`config.mk`:
```
export PLATFORM = asap7
export DESIGN_NAME = dc_dispatch_queue
export DESIGN_NICKNAME = d
export VERILOG_FILES = /design/src/rtl/dc_pkg.sv /design/src/rtl/dc_decoder.sv /design/src/rtl/dc_dispatch_queue.sv
export SDC_FILE = /design/constraint.sdc
export NUM_CORES = 1
export LEC_CHECK = 0
export ABC_AREA = 0
export BUFFER_PORTS_ARGS = -buffer_cell BUFx4_ASAP7_75t_R
export CAP_MARGIN = 20
export CORE_ASPECT_RATIO = 0.9
export CORE_MARGIN = 1.5
export CORE_UTILIZATION = 35
export CORNER = TC
export CTS_BUF_LIST = BUFx8_ASAP7_75t_R
export DETAILED_ROUTE_END_ITERATION = 10
export SETUP_SLACK_MARGIN = 50.0
export SLEW_MARGIN = 10
export SYNTH_ARGS = -nofsm -noshare
export SYNTH_HDL_FRONTEND = slang
export SYNTH_SLANG_ARGS = --single-unit
```
`constraint.sdc`:
```
# times in ps, capacitances in fF
create_clock -name clk -period 340 [get_ports clk]
set_clock_uncertainty 10 [all_clocks]
set_input_delay 34 -clock clk [delete_from_list [all_inputs] [get_ports clk]]
set_output_delay 34 -clock clk [all_outputs]
set_load 5 [all_outputs]
```
`src/rtl/dc_pkg.sv`:
```
// dc_pkg: opcode and FU-class constants plus the decoded dispatch entry layout for dc_dispatch_queue
package dc_pkg;
  localparam logic [4:0] R_TYPE = 5'b01100;
  localparam logic [4:0] F_TYPE = 5'b10100;
  localparam logic [4:0] LOAD   = 5'b00000;
  localparam logic [4:0] FLOAD  = 5'b00001;
  localparam logic [4:0] S_TYPE = 5'b01000;
  localparam logic [4:0] FSTORE = 5'b01001;
  localparam logic [4:0] B_TYPE = 5'b11000;
  localparam logic [4:0] JAL    = 5'b11011;
  localparam logic [4:0] JALR   = 5'b11001;
  localparam logic [4:0] I_TYPE = 5'b00100;
  localparam logic [4:0] LUI    = 5'b01101;
  localparam logic [4:0] AUIPC  = 5'b00101;
  localparam logic [4:0] CSR    = 5'b11100;
  localparam logic [2:0] FU_ALU = 3'd0;
  localparam logic [2:0] FU_MUL = 3'd1;
  localparam logic [2:0] FU_FPU = 3'd3;
  localparam logic [2:0] FU_LDU = 3'd6;
  localparam logic [2:0] FU_STU = 3'd7;
  localparam int DC_PREG_W = 7;
  localparam int DC_ROB_W  = 3;
  localparam int DC_LSQ_W  = 2;
  typedef struct packed {
    logic [31:0]          pc;
    logic [31:0]          inst;
    logic [31:0]          imm;
    logic [4:0]           op;
    logic [2:0]           f3;
    logic [6:0]           f7;
    logic [DC_PREG_W-1:0] P_rs1;
    logic [DC_PREG_W-1:0] P_rs2;
    logic [DC_PREG_W-1:0] P_rd;
    logic [DC_ROB_W-1:0]  rob_idx;
    logic [DC_LSQ_W-1:0]  LQ_tail;
    logic [DC_LSQ_W-1:0]  SQ_tail;
    logic [2:0]           fu_sel;
    logic                 jump;
  } dc_entry_t;
  function automatic int dc_entry_w(int p, int r, int l);
    return 115 + 3 * p + r + 2 * l;
  endfunction
endpackage

```
`src/rtl/dc_decoder.sv`:
```
// dc_decoder: combinational field/immediate/FU-class/register-index decode of one instruction
module dc_decoder
  import dc_pkg::*;
(
  input  logic [31:0] inst,
  output logic [4:0]  op,
  output logic [2:0]  f3,
  output logic [6:0]  f7,
  output logic [31:0] imm,
  output logic [2:0]  fu_sel,
  output logic [5:0]  A_rs1,
  output logic [5:0]  A_rs2,
  output logic [5:0]  A_rd,
  output logic        allocate_rd,
  output logic        is_load,
  output logic        is_store
);
  logic unused_lo;
  assign unused_lo = ^inst[1:0];
  assign op = inst[6:2];
  assign f3 = inst[14:12];
  assign f7 = inst[31:25];
  assign is_load = op == LOAD || op == FLOAD;
  assign is_store = op == S_TYPE || op == FSTORE;
  assign A_rs1 = {op == F_TYPE, inst[19:15]};
  assign A_rs2 = {op == F_TYPE || op == FSTORE, inst[24:20]};
  assign A_rd = {op == F_TYPE || op == FLOAD, inst[11:7]};
  assign allocate_rd = !(is_store || op == B_TYPE) && A_rd != 6'd0;
  assign fu_sel = op == R_TYPE ? {2'b00, f7[0]} :
                  op == F_TYPE ? FU_FPU :
                  is_load      ? FU_LDU :
                  is_store     ? FU_STU : FU_ALU;
  // immediate extraction per instruction format
  always_comb begin
    imm = '0;
    case (op)
      B_TYPE:                    imm = {{19{inst[31]}}, inst[31], inst[7], inst[30:25], inst[11:8], 1'b0};
      JAL:                       imm = {{11{inst[31]}}, inst[31], inst[19:12], inst[20], inst[30:21], 1'b0};
      I_TYPE, LOAD, FLOAD, JALR: imm = {{20{inst[31]}}, inst[31:20]};
      S_TYPE, FSTORE:            imm = {{20{inst[31]}}, inst[31:25], inst[11:7]};
      LUI, AUIPC:                imm = {inst[31:12], 12'd0};
      CSR:                       imm = {20'd0, inst[31:20]};
      default:                   imm = '0;
    endcase
  end
endmodule

```
`src/rtl/dc_dispatch_queue.sv`:
```
// dc_dispatch_queue: decode/dispatch stage with DEPTH-entry decoded FIFO to IS; EARLY_JAL_EN enables early JAL redirect
module dc_dispatch_queue
  import dc_pkg::*;
#(
  parameter int DEPTH  = 4,
  parameter int PREG_W = DC_PREG_W,
  parameter int ROB_W  = DC_ROB_W,
  parameter int LSQ_W  = DC_LSQ_W
) (
  input  logic              clk,
  input  logic              rst,
  input  logic              in_valid,
  input  logic [31:0]       in_pc,
  input  logic [31:0]       in_inst,
  input  logic              in_jump,
  output logic              in_ready,
  output logic [5:0]        A_rs1,
  output logic [5:0]        A_rs2,
  output logic [5:0]        A_rd,
  output logic              allocate_rd,
  input  logic [PREG_W-1:0] P_rs1,
  input  logic [PREG_W-1:0] P_rs2,
  input  logic [PREG_W-1:0] P_rd_new,
  input  logic [PREG_W-1:0] P_rd_old,
  input  logic              rob_ready,
  input  logic [ROB_W-1:0]  rob_idx,
  input  logic              ld_ready,
  input  logic              st_ready,
  input  logic [LSQ_W-1:0]  LQ_tail,
  input  logic [LSQ_W-1:0]  SQ_tail,
  output logic              dispatch_fire,
  output logic [2:0]        fu_sel,
  output logic              out_valid,
  input  logic              out_ready,
  output logic [dc_entry_w(PREG_W, ROB_W, LSQ_W)-1:0] out_entry,
  input  logic              flush,
  input  logic              stall,
  output logic              dc_redirect,
  output logic [31:0]       dc_redirect_pc
);
  localparam int PW = $clog2(DEPTH);
  localparam int CW = $clog2(DEPTH + 1);
  typedef struct packed {
    logic [31:0]       pc;
    logic [31:0]       inst;
    logic [31:0]       imm;
    logic [4:0]        op;
    logic [2:0]        f3;
    logic [6:0]        f7;
    logic [PREG_W-1:0] P_rs1;
    logic [PREG_W-1:0] P_rs2;
    logic [PREG_W-1:0] P_rd;
    logic [ROB_W-1:0]  rob_idx;
    logic [LSQ_W-1:0]  LQ_tail;
    logic [LSQ_W-1:0]  SQ_tail;
    logic [2:0]        fu_sel;
    logic              jump;
  } entry_t;
  entry_t mem [DEPTH];
  entry_t wr_entry;
  logic [PW-1:0] head, tail;
  logic [CW-1:0] count;
  logic [4:0] op;
  logic [2:0] f3;
  logic [6:0] f7;
  logic [31:0] imm;
  logic is_load, is_store, deq, jump;
  logic unused_rd_old;
  assign unused_rd_old = ^P_rd_old;
  dc_decoder u_dec (
    .inst(in_inst), .op(op), .f3(f3), .f7(f7), .imm(imm), .fu_sel(fu_sel),
    .A_rs1(A_rs1), .A_rs2(A_rs2), .A_rd(A_rd), .allocate_rd(allocate_rd),
    .is_load(is_load), .is_store(is_store)
  );
`ifdef EARLY_JAL_EN
  assign jump = in_jump || op == JAL;
  assign dc_redirect = dispatch_fire && op == JAL && !in_jump;
  assign dc_redirect_pc = in_pc + imm;
`else
  assign jump = in_jump;
  assign dc_redirect = 1'b0;
  assign dc_redirect_pc = '0;
`endif
  assign in_ready = rob_ready && (!is_store || st_ready) && (!is_load || ld_ready) &&
                    count < CW'(DEPTH) && !flush && !stall;
  assign dispatch_fire = in_valid && in_ready;
  assign out_valid = count != '0 && !flush && !stall;
  assign deq = out_valid && out_ready;
  assign out_entry = mem[head];
  assign wr_entry = '{pc: in_pc, inst: in_inst, imm: imm, op: op, f3: f3, f7: f7,
                      P_rs1: P_rs1, P_rs2: P_rs2, P_rd: P_rd_new, rob_idx: rob_idx,
                      LQ_tail: LQ_tail, SQ_tail: SQ_tail, fu_sel: fu_sel, jump: jump};
  // pointer/count bookkeeping; flush empties the queue without touching storage
  always_ff @(posedge clk or negedge rst) begin
    if (!rst) begin
      head <= '0;
      tail <= '0;
      count <= '0;
    end else if (flush) begin
      head <= '0;
      tail <= '0;
      count <= '0;
    end else begin
      if (dispatch_fire) tail <= tail + PW'(1);
      if (deq) head <= head + PW'(1);
      count <= count + CW'(dispatch_fire) - CW'(deq);
    end
  end
  // entry storage, written at tail on dispatch
  always_ff @(posedge clk or negedge rst) begin
    if (!rst) begin
      for (int i = 0; i < DEPTH; i++) mem[i] <= '0;
    end else if (dispatch_fire) begin
      mem[tail] <= wr_entry;
    end
  end
endmodule

```
Word-level counts from Yosys, hierarchy flattened
Index checks and enable logic that the tools add are counted.
Widths: inputs -> output; s select.
{"block": "classes", "add_sub_neg": 4, "n_lt_le_gt_ge": 4, "n_eq_ne": 12, "mux": 16, "n_bitwise": 2, "reduce_logical": 31}
{"operator": "$bwmux 572", "n": 1}
{"operator": "$mux 143", "n": 3}
{"operator": "$bmux 143 s2", "n": 1}
{"operator": "$demux 143 s2", "n": 1}
{"operator": "$pmux 32 s6", "n": 1}
{"operator": "$eq 5x5->1 const B", "n": 5}
{"operator": "$eq 5x4->1 const B", "n": 4}
{"operator": "$mux 3", "n": 5}
{"operator": "$logic_and 1x1->1", "n": 11}
{"operator": "$eq 5x3->1 const B", "n": 2}
{"operator": "$mux 2", "n": 4}
{"operator": "$logic_or 1x1->1", "n": 7}
{"operator": "$ge 3x3->1 const B", "n": 2}
{"operator": "$not 2->3", "n": 2}
{"operator": "$reduce_bool 6->1", "n": 1}
{"operator": "$eq 5x1->1 const B", "n": 1}
{"operator": "$logic_not 1->1", "n": 5}
{"operator": "$logic_not 5->1", "n": 1}
{"operator": "$add 2x1->2 const B", "n": 2}
{"operator": "$reduce_bool 2->1", "n": 2}
{"operator": "$reduce_or 2->1", "n": 2}
{"operator": "$reduce_or 4->1", "n": 1}
{"operator": "$add 3x1->3", "n": 1}
{"operator": "$lt 3x1->1 const B", "n": 1}
{"operator": "3 further kinds", "n": 3}
{"block": "totals", "ff_bits": 579, "out_inout_bits": 201, "word_cells": 128}

Longest topological paths before layout
{"block": "depth", "depth_word": 13, "ltp_mapped": 9, "ltp_nobuf": 7}

Cells and area by module
A second synthesis with hierarchy kept.
{"block": "hier_totals", "hier_cells": 3010, "area_unflattened_um2": 442.620}
{"mod": "dc_dispatch_queue", "instances": 1, "cells_per_inst": 2882, "area_each_um2": 430.445, "seq_area_each_um2": 219.487}
{"mod": "dc_decoder", "instances": 1, "cells_per_inst": 128, "area_each_um2": 12.174, "seq_area_each_um2": 0.000}

Worst setup path before layout
OpenSTA, ideal clock, no wires.
{"block": "synth_path", "path_kind": "reg2out", "from": "register head[0]", "to": "output port out_entry[104]", "arrival_time_ps": 273.7, "required_time_ps": 296.0, "slack_ps": 22.3, "stages_incl_launch_ff": 8, "cell_sequence": "DFFASRHQNx1 > BUFx2 > BUFx2 > BUFx2 > NOR2x1 > AO21x1 > AO21x1 > BUFx2"}
{"block": "synth_via", "elab_chain_cells": 4}
{"element": "start: declaration", "line": "dc_dispatch_queue.sv:61", "text": "logic [PW-1:0] head, tail;"}
{"element": "start signal: assignment", "line": "dc_dispatch_queue.sv:105", "text": "if (deq) head <= head + PW'(1);"}
{"element": "$not 2->3 (implied by the code)", "line": "dc_dispatch_queue.sv:89", "text": "assign out_entry = mem[head];"}
{"element": "$bmux 143 s2", "line": "dc_dispatch_queue.sv:89"}
{"element": "$mux 143 (implied by the code) (2 in a row)", "line": "dc_dispatch_queue.sv:89"}
{"element": "end: declaration", "line": "dc_dispatch_queue.sv:35", "text": "output logic [dc_entry_w(PREG_W, ROB_W, LSQ_W)-1:0] out_entry,"}
Every way passes these cells. The select of a mux whose other input is x is not followed.

Final worst setup path
{"block": "layout_path", "from": "register head[0]", "to": "output port out_entry[3]"}
Same word-level chain as after synthesis.

==> results.json <==
{
  "netlist_area_um2": 403.4,
  "drt_wl_total_um": 11130,
  "ios": 310,
  "nNetsFinal": 4136,
  "yosysSeqAreaShare": 0.4877,
  "crit_chain": "BUFx6f, BUFx8, BUFx6f, BUFx12f, OA211x2, AO21x1, BUFx4",
  "cts_root_buf": "BUFx8",
  "grt_max_degree": 86,
  "rsz0062_at_grt": "true",
  "finalHoldViolations": 0,
  "dp.final_hpwl_um": 6767,
  "drive_gt1_frac": 0.3686,
  "slew_violations": 0,
  "drc_errors": 0,
  "gr-total-overflow": 0,
  "rr_endpoint": "mem[269]",
  "grt_pass1_vias": 26870,
  "area_growth_pct": 29.94,
  "start_util": 0.3542,
  "drtAntennaViolNets": 0,
  "setup_viol": 148,
  "maxSlewHeadroom": 0.1319,
  "crit_start": "head[0]",
  "synth_flop_cell": "DFFASRHQNx1",
  "cpPeakStageDelay_ps": 66,
  "criticalPathCategory": "register to output port",
  "drt_pass1_iterations": 4,
  "cp-endpoint": "out_entry[3]",
  "reg2reg_slack_ps": -3,
  "dp.cells": 3863,
  "setup_ws_ps": -72.96,
  "tightest_slew_ps": 277.8,
  "via_count": 31240,
  "rr_startpoint": "tail[0]",
  "fillers": 5734,
  "crit_required_ps": 296,
  "h-tree-depth": 3,
  "grt_usage": 0.09042,
  "critical_path_arrival_ps": 369,
  "fmax_mhz": 2422,
  "drtIter0Drc": 685,
  "leakage_nw": 498.5,
  "path_max_fanout": 23,
  "outcome": "finished with violations",
  "stdcell_count": 4365,
  "avgSynthCellArea_um2": 0.1393,
  "hold-worst-slack_ps": 9.956,
  "cts.sinks": 519,
  "die_x_um": 38.79,
  "power_w": 0.004968,
  "multi_input_area_um2": 175.4,
  "worst_hold_path_type": "primary input to register",
  "wl_per_cell_um": 2.549,
  "regArea_um2": 196.7,
  "grt_pass1_wl_um": 15710,
  "r2r_cells": 11,
  "n_antenna_cell": 0,
  "fin_crit_sh": 1.215,
  "clk_pin_slew_ps": 16,
  "maxCapViolCount": 0,
  "synth.distinct_cells": 38,
  "synth_warnings": 1,
  "power_density_mw_per_mm2": 9476,
  "port_buffers": 269,
  "vdd_drop_max_mv": 3.314,
  "cpMostUsedCell": "BUFx6f",
  "place_ws_ps": 9.485,
  "dieHeight_um": 35.21,
  "start_kind": "register",
  "cts_tree": "done",
  "cts_buffer_depth": 3,
  "clock_latency_ps": 94,
  "core-area_mm2": 0.001139,
  "period_needed_ps": 413.0,
  "syn_inst": 2897,
  "violations": "setup timing",
  "numCtsBuffers": 68,
  "synthArstFlopShare": 1.000,
  "dieArea_mm2": 0.001366,
  "placementRows": 118,
  "cp_slowest_cell": "DFFASRHQNx1",
  "synth_seq_cells": 519,
  "gp_congestion": 0.5521,
  "cp-end-kind": "output port",
  "via_per_inst": 7.157
}
[worst min-delay path by stage]
stage,end,cells past startpoint,slack (ps),startpoint
after floorplan,count[0],0,3,rst
after global placement,mem[524],1,39,rst
after detailed placement,mem[524],1,41,rst
after CTS,tail[0],3,0.3,in_valid
after global routing,mem[246],4,1,in_inst[24]
final,mem[249],4,10,in_inst[27]
[final cells by class]
| cell class | count | area share |
|---|---|---|
| sequential | 519 | 0.3753 |
| clock inverter | 31 | 0.003115 |
| inverter | 276 | 0.02311 |
| timing repair buffer | 801 | 0.1739 |
| tie | 552 | 0.04606 |
| multi-input combinational | 1808 | 0.3347 |
| clock buffer | 82 | 0.02737 |
| tap | 296 | 0.01646 |
[Yosys cell counts (32+ instances only)]
cell | instances | area (um2)
AND2x2 | 151 | 13.21
BUFx2 | 245 | 17.86
AND3x1 | 43 | 3.762
NOR2x1 | 224 | 19.60
INVx1 | 275 | 12.03
NAND2x1 | 306 | 26.77
AOI21x1 | 137 | 15.98
OA21x2 | 187 | 19.09
BUFx3 | 32 | 2.799
DFFASRHQNx1 | 519 | 196.7
AO21x1 | 528 | 46.19
AO21x2 | 44 | 4.491
OA211x2 | 133 | 15.51
[stage by stage]
| stage | cell area, um2 | TNS (ps) | util |
|---|---|---|---|
| after floorplan | 428.4 | 0 | - |
| after global placement | 457.5 | 0 | 0.4017 |
| final | 524.2 | -8526 | 0.4603 |
| after detailed placement | 457.5 | 0 | 0.4017 |
| after global routing | 524.2 | -11092 | 0.4603 |
| after CTS | 497.2 | -8966 | 0.4366 |
[layer usage]
metal | share of wire | global-route usage | wire [um] | vias up
M3 | 0.48 | 0.1804 | 5369 | 1971
M2 | 0.38 | 0.2203 | 4221 | 17830
M6 | 0 | 0 | 0 | 0
M1 | - | - | - | 11150
M4 | 0.11 | 0.02255 | 1204 | 288
M7 | 0 | 0 | 0 | -
M5 | 0.030 | 0.01923 | 331 | 0
[where the power goes]
| part | switching (W) | total [W] | internal (W) |
|---|---|---|---|
| combinational | 0.000736 | 0.00153 | 0.000790 |
| clock | 0.000684 | 0.00152 | 0.000834 |
| sequential | 0.000159 | 0.00192 | 0.00177 |
| total | 0.00158 | 0.00497 | 0.00339 |
[critical path: cells and delay by family, from the launching register on]
family	cells	cell delay (ps)
compound gates	2	61
flops	1	66
buf+inv	5	139
[sequential cells by signal, summed over array words and instances, names as in the netlist]
signal / cells
count: 3
head: 2
mem: 512
tail: 2
[cell usage in the layout (no fill, tap or decap), types with 133 or more instances in the layout]
| cell | synthesis | routed |
|---|---|---|
| NAND2x1 | 306 | 300 |
| BUFx4 | 0 | 188 |
| BUFx6f | 9 | 160 |
| OA211x2 | 133 | 133 |
| DFFASRHQNx1 | 519 | 519 |
| OA21x2 | 187 | 187 |
| INVx1 | 275 | 297 |
| AOI21x1 | 137 | 137 |
| AND2x2 | 151 | 144 |
| TIEHIx1 | 1 | 519 |
| NOR2x1 | 224 | 183 |
| AO21x1 | 528 | 500 |
| BUFx2 | 245 | 276 |
[kinds of logic after synthesis]
| family | synth area share |
|---|---|
| compound gates | 0.2619 |
| xor+xnor | 0.0003975 |
| fa+ha+maj | 0.0008312 |
| buf+inv | 0.08652 |
| flops | 0.4877 |
| other cells | 0.0002168 |
| simple gates | 0.1625 |
[repair_timing]
| action | CTS | global route |
|---|---|---|
| pin swaps | 0 | 30 |
| setup endpoints to repair | 578 | 636 |
| setup buffers | 5 | 61 |
| gates cloned | 2 | 44 |
| endpoints found under the hold margin | 543 | 0 |
| hold buffers | 277 | 0 |
Power figures use the tool's default switching activity.
